### config.mk
export PLATFORM = asap7
export DESIGN_NAME = serial_frame_tx
export DESIGN_NICKNAME = d
export VERILOG_FILES = /design/src/rtl/serial_frame_tx.sv
export SDC_FILE = /design/constraint.sdc
export NUM_CORES = 1
export LEC_CHECK = 0
export BUFFER_PORTS_ARGS = -buffer_cell BUFx3_ASAP7_75t_R
export CELL_PAD_IN_SITES_DETAIL_PLACEMENT = 0
export CELL_PAD_IN_SITES_GLOBAL_PLACEMENT = 1
export CORE_MARGIN = 1.5
export CORE_UTILIZATION = 40
export CORNER = WC
export CTS_CLUSTER_DIAMETER = 50
export DETAILED_ROUTE_END_ITERATION = 6
export GPL_TIMING_DRIVEN = 0
export HOLD_SLACK_MARGIN = 5.0
export PLACE_DENSITY_LB_ADDON = 0.1
export SLEW_MARGIN = 20
export SYNTH_ARGS = -nofsm -noshare
export SYNTH_HDL_FRONTEND = slang
export SYNTH_SLANG_ARGS = --single-unit
### constraint.sdc
# times in ps, capacitances in fF
create_clock -name clk -period 442 [get_ports clk]
set_input_delay 66.3 -clock clk [delete_from_list [all_inputs] [get_ports clk]]
set_output_delay 66.3 -clock clk [all_outputs]
set_load 3 [all_outputs]
### src/rtl/serial_frame_tx.sv
// UART-style frame transmitter: start bit, DATA_W data bits LSB first, optional
// even parity bit (SERIAL_TX_PARITY_EN), stop bit. The serial line idles high.
module serial_frame_tx #(
  parameter int DATA_W       = 8,
  parameter int CLKS_PER_BIT = 16
) (
  input  logic              clk,
  input  logic              rst_n,
  input  logic [DATA_W-1:0] tx_data,
  input  logic              tx_valid,
  output logic              tx_ready,
  output logic              tx,
  output logic              busy
);

  localparam int BAUD_W = (CLKS_PER_BIT > 1) ? $clog2(CLKS_PER_BIT) : 1;
  localparam int BIT_W  = $clog2(DATA_W + 1);
  localparam logic [BAUD_W-1:0] BAUD_LAST = BAUD_W'(CLKS_PER_BIT - 1);
  localparam logic [BIT_W-1:0]  BIT_LAST  = BIT_W'(DATA_W - 1);

`ifdef SERIAL_TX_PARITY_EN
  typedef enum logic [2:0] {
    S_IDLE,
    S_START,
    S_DATA,
    S_PARITY,
    S_STOP
  } state_t;

  function automatic logic even_parity(input logic [DATA_W-1:0] d);
    return ^d;
  endfunction

  logic parity_bit;
`else
  typedef enum logic [1:0] {
    S_IDLE,
    S_START,
    S_DATA,
    S_STOP
  } state_t;
`endif

  state_t              state;
  logic [BAUD_W-1:0]   baud_cnt;
  logic [BIT_W-1:0]    bit_cnt;
  logic [DATA_W-1:0]   shreg;
  logic                bit_end;
  logic                accept;

  always_comb begin
    bit_end = (baud_cnt == BAUD_LAST);
    accept  = tx_valid && tx_ready;
  end

  always_ff @(posedge clk or negedge rst_n) begin
    if (!rst_n) begin
      state    <= S_IDLE;
      tx       <= 1'b1;
      tx_ready <= 1'b1;
      busy     <= 1'b0;
      bit_cnt  <= '0;
      baud_cnt <= '0;
      shreg    <= '0;
`ifdef SERIAL_TX_PARITY_EN
      parity_bit <= 1'b0;
`endif
    end else begin
      case (state)
        S_IDLE: begin
          baud_cnt <= '0;
          bit_cnt  <= '0;
          if (accept) begin
            shreg    <= tx_data;
`ifdef SERIAL_TX_PARITY_EN
            parity_bit <= even_parity(tx_data);
`endif
            state    <= S_START;
            tx       <= 1'b0;
            tx_ready <= 1'b0;
            busy     <= 1'b1;
          end
        end

        S_START: begin
          if (bit_end) begin
            baud_cnt <= '0;
            state    <= S_DATA;
            tx       <= shreg[0];
          end else begin
            baud_cnt <= baud_cnt + 1'b1;
          end
        end

        S_DATA: begin
          if (bit_end) begin
            baud_cnt <= '0;
            shreg    <= shreg >> 1;
            if (bit_cnt == BIT_LAST) begin
              bit_cnt <= '0;
`ifdef SERIAL_TX_PARITY_EN
              state   <= S_PARITY;
              tx      <= parity_bit;
`else
              state   <= S_STOP;
              tx      <= 1'b1;
`endif
            end else begin
              // next data bit is the one about to shift into position 0
              bit_cnt <= bit_cnt + 1'b1;
              tx      <= shreg[1];
            end
          end else begin
            baud_cnt <= baud_cnt + 1'b1;
          end
        end

`ifdef SERIAL_TX_PARITY_EN
        S_PARITY: begin
          if (bit_end) begin
            baud_cnt <= '0;
            state    <= S_STOP;
            tx       <= 1'b1;
          end else begin
            baud_cnt <= baud_cnt + 1'b1;
          end
        end
`endif

        S_STOP: begin
          if (bit_end) begin
            // ready rises as the stop bit ends so a new word can start next cycle
            baud_cnt <= '0;
            state    <= S_IDLE;
            tx       <= 1'b1;
            tx_ready <= 1'b1;
            busy     <= 1'b0;
          end else begin
            baud_cnt <= baud_cnt + 1'b1;
          end
        end

        default: begin
          state    <= S_IDLE;
          tx       <= 1'b1;
          tx_ready <= 1'b1;
          busy     <= 1'b0;
          baud_cnt <= '0;
          bit_cnt  <= '0;
        end
      endcase
    end
  end

endmodule

**After elaboration in Yosys (flattened, before gate mapping)**

Cells that the tools add are included.

- Add/sub/neg operators: 2
- Reduce and logical (&&, ||, !) cells: 10
- Equality and inequality tests: 10
- Mux-type cells: 24

Operators by type and width:

| kind | count |
|---|---|
| two-way mux 8 bit | 2 |
| one-hot mux 4 bit (2 select lines) | 2 |
| one-hot mux 8 bit (2 select lines) | 1 |
| two-way mux 4 bit | 3 |
| two-way mux 2 bit | 5 |
| inequality test 2 bit (second input constant) | 5 |
| adder 4 x 1 -> 4 bit (second input constant) | 2 |
| one-hot mux 2 bit (4 select lines) | 1 |
| two-way mux 1 bit | 7 |
| AND reduction 3 bit | 2 |
| AND reduction 5 bit | 1 |
| equality test 2 bit (second input constant) | 2 |
| equality test 4 x 3 -> 1 bit (second input constant) | 1 |
| equality test 4 bit (second input constant) | 1 |
| one-hot mux 1 bit (2 select lines) | 2 |
| one-hot mux 1 bit (4 select lines) | 1 |
| AND reduction 4 bit | 1 |
| nonzero test 2 bit | 2 |
| OR reduction 3 bit | 1 |
| equality test 2 x 1 -> 1 bit (second input constant) | 1 |
| logical NOT 2 bit | 1 |
| AND reduction 2 bit | 1 |
| logical AND 1 bit | 1 |

- Word-level logic and storage cells: 53
- Output and inout port bits: 3
- Input port bits: 11
- Bits in registers: 21

**Depth between registers and ports, before layout**

Gate-level depths: netlist of the first run.

- Word-level depth: 4
- Depth in mapped cells: 6
- Depth with buffers taken out: 4

**Worst setup path after synthesis of the first run**

OpenSTA, ideal clock, no wires.

- Path type: register -> register
- Start point: reg state[1]
- End point: reg bit_cnt[2]
- Buffers on the path: 1
- Setup time: 33.8 ps
- Clock period less this slack: 370.7 ps
- Data required time: 408.2 ps
- Stages on the path, launching flop included: 6
- Path slack: 71.3 ps
- Arrival: 336.8 ps
- Cells stage by stage: DFFASRHQNx1 -> OR5x1 -> NOR2x2 -> BUFx6f -> AND4x1 -> AO21x2

- Longest elaborated chain between the ends: 3
- Elaborated cells between the ends (all ways): 6
- Classes of those cells: eq/ne: 2; mux: 1; reduce/logical: 3

Ends and longest elaborated chain:

| item | RTL line | text |
|---|---|---|
| from (decl) | 44 | `state_t state;` |
| from (signal assigned) | 58 | `state <= S_IDLE;` |
| from (signal assigned) | 78 | `state <= S_START;` |
| from (signal assigned) | 88 | `state <= S_DATA;` |
| equality test 2 bit / logical NOT 2 bit (equally long branches) | 69 | `case (state)` |
| inequality test 2 bit (no source line) / nonzero test 2 bit (equally long branches) | -- |  |
| AND reduction 2 bit (no source line) | -- |  |
| to (signal assigned) | 110 | `bit_cnt <= bit_cnt + 1'b1;` |
| to (decl) | 46 | `logic [BIT_W-1:0] bit_cnt;` |

Several ways; a longest one is shown, not always the timed one.
A chain may end at the register's enable or synchronous reset.

**Final worst setup path of the first run**

Ends and elaborated chain as after synthesis.

==> results of run 1 <==
## sequential cells by signal (all words and copies together), names as in the netlist
name,count
tx_ready,1
bit_cnt,4
tx,1
busy,1
shreg,8
baud_cnt,4
state,2
## cell type report
| type | instances | area (um2) |
|---|---|---|
| tie cells | 21 | 0.919 |
| flip-flops and latches | 21 | 7.96 |
| multi-input cells | 57 | 6.24 |
| clock buffers | 4 | 0.423 |
| inverters | 20 | 0.889 |
| well taps | 44 | 1.28 |
| fillers | 213 | 17.4 |
| plain buffers | 2 | 0.233 |
| repair buffers | 14 | 1.21 |
## placed cells by master (no fill, tap or decap), types with 2 or more instances in the layout
| master | count |
|---|---|
| AOI21x1 | 8 |
| NAND2x1 | 2 |
| TIEHIx1 | 21 |
| AND2x2 | 4 |
| AO21x1 | 6 |
| AND3x1 | 3 |
| OR3x1 | 4 |
| BUFx3 | 14 |
| OR4x1 | 2 |
| NOR2x2 | 2 |
| AO22x1 | 9 |
| OAI21x1 | 2 |
| OA21x2 | 3 |
| BUFx2 | 4 |
| DFFASRHQNx1 | 21 |
| INVx1 | 19 |
## how the worst max path moves through the flow
stage	from	end	slack (ps)	cells after the start
finish	state[1]	bit_cnt[2]	43	5
global route	state[1]	bit_cnt[2]	36	5
CTS	state[1]	bit_cnt[2]	44	5
detailed placement	state[1]	bit_cnt[2]	52	5
global placement	state[1]	bit_cnt[2]	54	5
floorplan	state[1]	bit_cnt[2]	71	5
## worst reg2reg max path, stage delays in order, from the launching register on
cell and delay [ps]:
DFFASRHQNx1 133, OR5x1 103, NOR2x2 31, BUFx6f 36, AND4x1 47, AO21x2 25
## power groups by stage
stage / registers, mW / clock network [mW] / logic, mW
final: 0.0284 / 0.0262 / 0.00398
after global routing: 0.0284 / 0.0283 / 0.00426
after CTS: 0.0284 / 0.0266 / 0.00395
after detailed placement: 0.0294 / 0 / 0.00383
after global placement: 0.0294 / 0 / 0.00381
after floorplan: 0.0294 / 0 / 0.00135
## timing repair
item | 4_1_cts | 5_1_grt
hold endpoints to repair | 19 | 0
setup endpoints to repair | 0 | 0
hold buffers | 1 | 0
## per-stage QoR
step / area (um2) / utilization / hold WS, ps / setup slack (ps)
2_1_floorplan: 16.2 / - / 23.5 / 71.3
3_3_place_gp: 18.7 / 0.510 / 80.5 / 54.1
3_5_place_dp: 18.7 / 0.510 / 82.5 / 52.2
4_1_cts: 19.2 / 0.524 / 14.2 / 43.7
5_1_grt: 19.2 / 0.524 / 10.1 / 35.9
6_report: 19.2 / 0.524 / 12.9 / 42.7
## routing by layer
metal  global-route usage  up-vias  part of all wire
M6                      0        0                 0
M4                 0.0170        9             0.066
M5                 0.0142        0             0.027
M2                 0.0893      569              0.43
M3                 0.0717       36              0.47
M1                      -      397                 -
M7                      0        -                 0
## kinds of logic after synthesis
logic type	Yosys count
AND/OR/NAND/NOR	23
AO/OA/AOI/OAI	32
XOR/XNOR	2
flip-flops	21
buffers and inverters	22
other	1
==> impl_metrics.yaml, run 1 <==
finish:
  diodes: 0
  finalNonFillerCells: 183
  drive_above_1_share: 0.273
  fin_nets: 151
  syn2layout_area_growth_pct: 24.7
die:
  die_h_um: 9.20
  die_w_um: 9.20
  start_util: 0.420
  die-area_um2: 84.6
  pin_count: 14
  core-area_um2: 36.6
  rows: 22
place:
  hpwl_um: 199
  dp.cells: 178
  portBuffers: 13
  gp_congestion: 0.479
cts:
  cts_inserted_buffers: 3
  cts_sinks: 21
  path_clk_slew_ps: 56
  clk_latency_ps: 70
  cts_buffer_depth: 2
  cts_setup_buffers: 0
  cts_tree: "built"
  cts_max_level: 1
  cts.repair.resized: 0
  cts_root_buf: "BUFx2"
pwr:
  pwr-share-clk: 0.447
  vdd_drop_max_mv: 0.984
  finalPower_mw: 0.0586
  intPower_mw: 0.0428
  pwr-share-comb: 0.068
  p_per_area_nw_per_um2: 3060
  switchingPower_mw: 0.0156
  switching_share: 0.266
  leakage_nw: 212
  p_seq_frac: 0.485
timing:
  hold_violations: 0
  tightest_slew_ps: 103
  fmax_mhz: 2500
  post-route-min-period_ps: 399
  setup_viol: 0
  drv_slew: 0
  min_period_over_period: 0.903
  finClkSkew_ps: 6.78
  max-slew-margin-rel: 0.677
  rsz0062_at_grt: "no"
  setup_tns_ps: 0
setup_path:
  cp.arrival_ps: 444
  crit_required_ps: 487
  worstPathCellList: "OR5x1, NOR2x2, BUFx6f, AND4x1, AO21x2"
  cp_num_buf_inv: 1
  cp_slowest_cell: "DFFASRHQNx1"
  reg2reg_from: "state[1]"
  ff2ff_setup_slack_ps: 43
  crit_path_max_fanout: 10
  reg2reg_depth: 5
  r2r_end: "bit_cnt[2]"
  cp-end-kind: "register"
  worstSetupPathType: "reg2reg"
  critical_path.top_delay_family: "simple AND/OR/NAND/NOR gates"
  slowest_delay_ps: 133
  crit_path_start_kind: "register"
logic_synthesis:
  yosysUniqueCellTypes: 29
  ys_ff_latch: 21
  synth_most_common_cell: "DFFASRHQNx1"
  async_flop_share: 1.00
  ys_top_cells_by_count: "DFFASRHQNx1, INVx1, AO22x1"
  synth_comb_area_leader: "compound AO/OA/AOI/OAI gates"
  synth_top_area_share: 0.518
  synthFlopType: "DFFASRHQNx1"
  synthTopCellsByArea: "DFFASRHQNx1, AO22x1, AOI21x1"
  yosys.area_share.simple: 0.147
  syn_area_um2: 15.4
  yosysTopAreaCell: "DFFASRHQNx1"
  syn_inst: 101
  yosys_warnings: 1
  synth-xor-area-share: 0.0209
  synthAdderAreaFrac: 0
  synth_compound_area_frac: 0.238
  postSynthAreaPerCell_um2: 0.152
  ys_seq_area_frac: 0.518
drt:
  drc_errors: 0
  dr.pass1.iters: 2
  vias: 1011
  m4_length_um: 17
  viasPerCell: 5.52
  drt_iter0_drc: 25
  drt_wl_total_um: 258
  wl_m3_um: 122
  ant_nets: 0
  drt-wirelength-per-cell_um: 1.41
  m2_length_um: 111
worst_hold_path:
  hp-class: "in2async"
grt:
  grt-ovfl-total: 0
  grt_pass1_vias: 1013
  track_usage: 0.0392
  grt_pass1_wl_um: 445
  grt_start_max_net_pins: 22
flow_run:
  maxCapViolCount: 0
outcome:
  outcome: "completed"
Power figures use the tool's default switching activity.
==> run 2: changes to the inputs <==
--- a/config.mk
+++ b/config.mk
@@ -9,7 +9,7 @@
 export CELL_PAD_IN_SITES_DETAIL_PLACEMENT = 0
 export CELL_PAD_IN_SITES_GLOBAL_PLACEMENT = 1
 export CORE_MARGIN = 1.5
-export CORE_UTILIZATION = 40
+export CORE_UTILIZATION = 24
 export CORNER = WC
 export CTS_CLUSTER_DIAMETER = 50
 export DETAILED_ROUTE_END_ITERATION = 6
==> run 2 against run 1 <==
  * Die area grew 43%
  * Worst hold slack gained 2.6 ps
  * First-iteration DRC count shrank 24%
  * Utilization shrank 21 points
  * Largest power group unchanged
==> impl_metrics.yaml, run 2 (synthesis results as in run 1) <==
setup_path:
  cp-end-kind: "register"
  critical_path.top_delay_family: "simple AND/OR/NAND/NOR gates"
  cp_num_buf_inv: 1
  worstSetupPathType: "reg2reg"
  worstPathCellList: "OR5x1, NOR2x2, BUFx6f, AND4x1, AO21x2"
  crit_required_ps: 488
  cp.arrival_ps: 450
  cp_slowest_cell: "DFFASRHQNx1"
  slowest_delay_ps: 134
  crit_path_start_kind: "register"
  crit_path_max_fanout: 10
outcome:
  outcome: "completed"
timing:
  timing.hold.ws_ps: 15.5
  tightest_slew_ps: 105
  fmax_mhz: 2470
  hold_violations: 0
  drv_slew: 0
  max-slew-margin-rel: 0.672
  setup_tns_ps: 0
  rsz0062_at_grt: "no"
  setup_viol: 0
  min_period_over_period: 0.915
  post-route-min-period_ps: 404
  finClkSkew_ps: 7.09
place:
  dp.cells: 192
  portBuffers: 13
  hpwl_um: 213
  gp_congestion: 0.474
grt:
  grt_pass1_vias: 988
  grt_pass1_wl_um: 495
  grt-ovfl-total: 0
  grt_start_max_net_pins: 22
  track_usage: 0.0321
cts:
  cts_inserted_buffers: 3
  path_clk_slew_ps: 57
  cts_max_level: 1
  cts_setup_buffers: 0
  cts_buffer_depth: 2
  cts_tree: "built"
  clk_latency_ps: 70
  cts.repair.resized: 0
  cts_root_buf: "BUFx2"
  cts_sinks: 21
drt:
  viasPerCell: 5.21
  drc_errors: 0
  vias: 1027
  dr.pass1.iters: 2
  ant_nets: 0
  drt-wirelength-per-cell_um: 1.51
  drt_wl_total_um: 298
  drt_iter0_drc: 19
finish:
  top_regs: "shreg x8, baud_cnt x4, bit_cnt x4"
  largest-register: "shreg"
  finalNonFillerCells: 197
  drive_above_1_share: 0.273
  syn2layout_area_growth_pct: 26.5
  layout_common_cells: "DFFASRHQNx1, TIEHIx1, INVx1"
  nFillCells: 323
  largest_register_ffs: 8
  fin_nets: 151
  diodes: 0
die:
  die_w_um: 11.0
  die_h_um: 11.0
  rows: 29
  core-area_um2: 62.2
  start_util: 0.247
  die-area_um2: 121
  pin_count: 14
pwr:
  p_per_area_nw_per_um2: 2730
  p_seq_frac: 0.536
  finalPower_mw: 0.0531
  leakage_nw: 209
  switching_share: 0.297
  switchingPower_mw: 0.0158
  intPower_mw: 0.0371
  pwr-share-clk: 0.389
  pwr-share-comb: 0.075
  vdd_drop_max_mv: 0.834
flow_run:
  maxCapViolCount: 0
worst_hold_path:
  hp-class: "in2async"
run 2: final timing paths:
check,from,to,slack [ps],depth (start not counted)
worst max-delay path,state[1],bit_cnt[2],38,5
worst min-delay path,rst_n,baud_cnt[0],15,2
worst max register to register,state[1],bit_cnt[2],38,5
worst min register to register,shreg[0],shreg[0],80,1
max in group asynchronous,rst_n,tx_ready,360,2
min in group clk,tx_data[7],shreg[7],16,2
run 2: per-layer routing:
metal  up-vias  wire length [um]  track usage
M1         397                 -            -
M5           0                 7       0.0105
M7           -                 0            0
M4           9                16       0.0125
M2         593               127       0.0726
M3          28               147       0.0609
M6           0                 0            0
run 2: metrics by stage:
stage	instance area (um2)	setup WS, ps	utilization
3_3_place_gp	19.1	38.8	0.307
4_1_cts	19.4	31.8	0.313
2_1_floorplan	16.2	71.3	-
3_5_place_dp	19.1	40.4	0.307
5_1_grt	19.4	17.4	0.313
6_report	19.4	37.6	0.313
run 2: power by group through the flow:
stage,clock [mW],sequential [mW],combinational (mW)
final,0.0207,0.0284,0.00398
after global routing,0.0233,0.0284,0.00433
after CTS,0.0220,0.0284,0.00403
after detailed placement,0,0.0294,0.00391
after global placement,0,0.0294,0.00390
after floorplan,0,0.0294,0.00135
run 2: final cells by class:
type / count / area [um2] / area share
buffer: 2 / 0.233 / 0.0120
timing repair buffer: 14 / 1.21 / 0.0623
sequential: 21 / 7.96 / 0.410
multi-input combinational: 57 / 6.24 / 0.321
tap: 58 / 1.69 / 0.0870
clock buffer: 4 / 0.292 / 0.0150
tie: 21 / 0.919 / 0.0473
inverter: 20 / 0.889 / 0.0458
run 2: timing repair:
| item | CTS | global route |
|---|---|---|
| hold buffers | 1 | 0 |
| endpoints found under the hold margin | 19 | 0 |
| setup endpoints to repair | 0 | 0 |
run 2: worst reg2reg max path: cells and delay by family, from the launching register on:
family                 cells  stage delay, ps
buffers and inverters      1              37
AND/OR/NAND/NOR            3             184
flip-flops                 1             134
AO/OA/AOI/OAI              1              27
==> run 3: changes to the inputs <==
==> constraint.sdc (replaced) <==
# times in ps, capacitances in fF
create_clock -name clk -period 442 [get_ports clk]
set_input_delay 0 -clock clk [delete_from_list [all_inputs] [get_ports clk]]
set_output_delay 0 -clock clk [all_outputs]
set_load 3 [all_outputs]
==> run 3 against run 2 <==
  * Sequential power about the same
  * Clock skew increased by 0.41 ps
  * Combinational power increased by 56%
==> impl_metrics.yaml, run 3 (synthesis results as in run 1) <==
finish:
  top_regs: "shreg x8, baud_cnt x4, bit_cnt x4"
  fin_nets: 171
  largest_register_ffs: 8
  layout_commonest_cell: "BUFx2"
  syn2layout_area_growth_pct: 36.0
  drive_above_1_share: 0.365
  layout_common_cells: "BUFx2, DFFASRHQNx1, TIEHIx1"
  largest-register: "shreg"
  finalNonFillerCells: 217
  diodes: 0
  final_area_um2: 20.9
setup_path:
  reg2reg_depth: 5
  critical_path.top_delay_family: "simple AND/OR/NAND/NOR gates"
  cp.arrival_ps: 450
  slowest_delay_ps: 134
  crit_required_ps: 488
  worstPathCellList: "OR5x1, NOR2x2, BUFx6f, AND4x1, AO21x2"
  cp_num_buf_inv: 1
  worstSetupStartpoint: "state[1]"
  endpoint: "bit_cnt[2]"
  cp_num_cells: 5
  reg2reg_from: "state[1]"
  cp-end-kind: "register"
  ff2ff_setup_slack_ps: 38
  worstSetupPathType: "reg2reg"
  crit_path_max_fanout: 10
  cp_slowest_cell: "DFFASRHQNx1"
  r2r_end: "bit_cnt[2]"
  crit_path_start_kind: "register"
timing:
  setup_tns_ps: 0
  setup_viol: 0
  max-slew-margin-rel: 0.518
  setup_ws_ps: 37.9
  min_period_over_period: 0.914
  post-route-min-period_ps: 404
  finClkSkew_ps: 7.50
  hold_violations: 0
  fmax_mhz: 2470
  tightest_slew_ps: 154
  drv_slew: 0
  rsz0062_at_grt: "no"
grt:
  grt_pass1_vias: 1090
  grt_pass1_wl_um: 519
  grt_start_max_net_pins: 22
  track_usage: 0.0332
  grt-ovfl-total: 0
die:
  start_util: 0.247
  die-area_um2: 121
  die_w_um: 11.0
  rows: 29
  pin_count: 14
  core-area_um2: 62.2
  die_h_um: 11.0
drt:
  drt-wirelength-per-cell_um: 1.41
  viasPerCell: 5.11
  drt_iter0_drc: 17
  drc_errors: 0
  ant_nets: 0
  dr.pass1.iters: 2
  vias: 1108
  drt_wl_total_um: 305
cts:
  cts_setup_buffers: 0
  cts_root_buf: "BUFx2"
  cts_sinks: 21
  cts_max_level: 1
  cts_buffer_depth: 2
  cts_tree: "built"
  path_clk_slew_ps: 58
  cts_inserted_buffers: 3
  clk_latency_ps: 70
pwr:
  vdd_drop_max_mv: 0.846
  leakage_nw: 229
  p_per_area_nw_per_um2: 2650
  finalPower_mw: 0.0554
place:
  dp.cells: 192
  placed_cell_area_um2: 19.1
  gp_congestion: 0.474
  portBuffers: 13
  place_ws_ps: 40.4
  hpwl_um: 213
worst_hold_path:
  hp-class: "in2async"
outcome:
  outcome: "completed"
flow_run:
  maxCapViolCount: 0
## run 3: cell count changes in the layout (fill, tap and decap cells not counted), sizes merged
| cell | change |
|---|---|
| BUF | +20 |
## run 3: what timing repair did
item                                    4_1_cts  5_1_grt
endpoints found under the setup margin        0        0
gates resized for setup                       0        0
hold buffers                                 21        0
endpoints found under the hold margin        32        0
## run 3: metal layers
metal | global-route usage | up-vias | wire [um]
M7 | 0 | - | 0
M6 | 0 | 0 | 0
M5 | 0.0112 | 0 | 7
M4 | 0.0131 | 9 | 18
M3 | 0.0647 | 24 | 153
M2 | 0.0729 | 638 | 126
M1 | - | 437 | -
## run 3: cell type report
type	count	area, um2
buffer	2	0.233
sequential	21	7.96
fill	338	41.3
timing repair buffer	34	2.67
tap	58	1.69
multi-input combinational	57	6.24
inverter	20	0.889
clock buffer	4	0.292
tie	21	0.919
## run 3: how the worst min path moves through the flow
stage,start,to,slack (ps),cells after the start
after CTS,rst_n,baud_cnt[0],9,4
after detailed placement,rst_n,baud_cnt[0],20,1
after global routing,rst_n,baud_cnt[0],9,4
after floorplan,rst_n,tx,-43,0
final,rst_n,baud_cnt[0],8,4
after global placement,rst_n,baud_cnt[0],19,1
## run 3: per-stage QoR
step | hold slack [ps] | utilization
after floorplan | -42.8 | -
after detailed placement | 20.1 | 0.307
after CTS | 8.85 | 0.336
after global placement | 19.3 | 0.307
after global routing | 9.34 | 0.336
final | 8.07 | 0.336
## run 3: power breakdown
part           switching, mW  total [mW]  internal [mW]  leakage [nW]
combinational        0.00286     0.00620        0.00316           179
sequential                 0      0.0284         0.0284          47.0
clock                 0.0135      0.0207        0.00719          3.77
## run 3: tightest hold or removal path, delay by kind of cell
family / cells / cell delay (ps)
buf+inv: 4 / 137
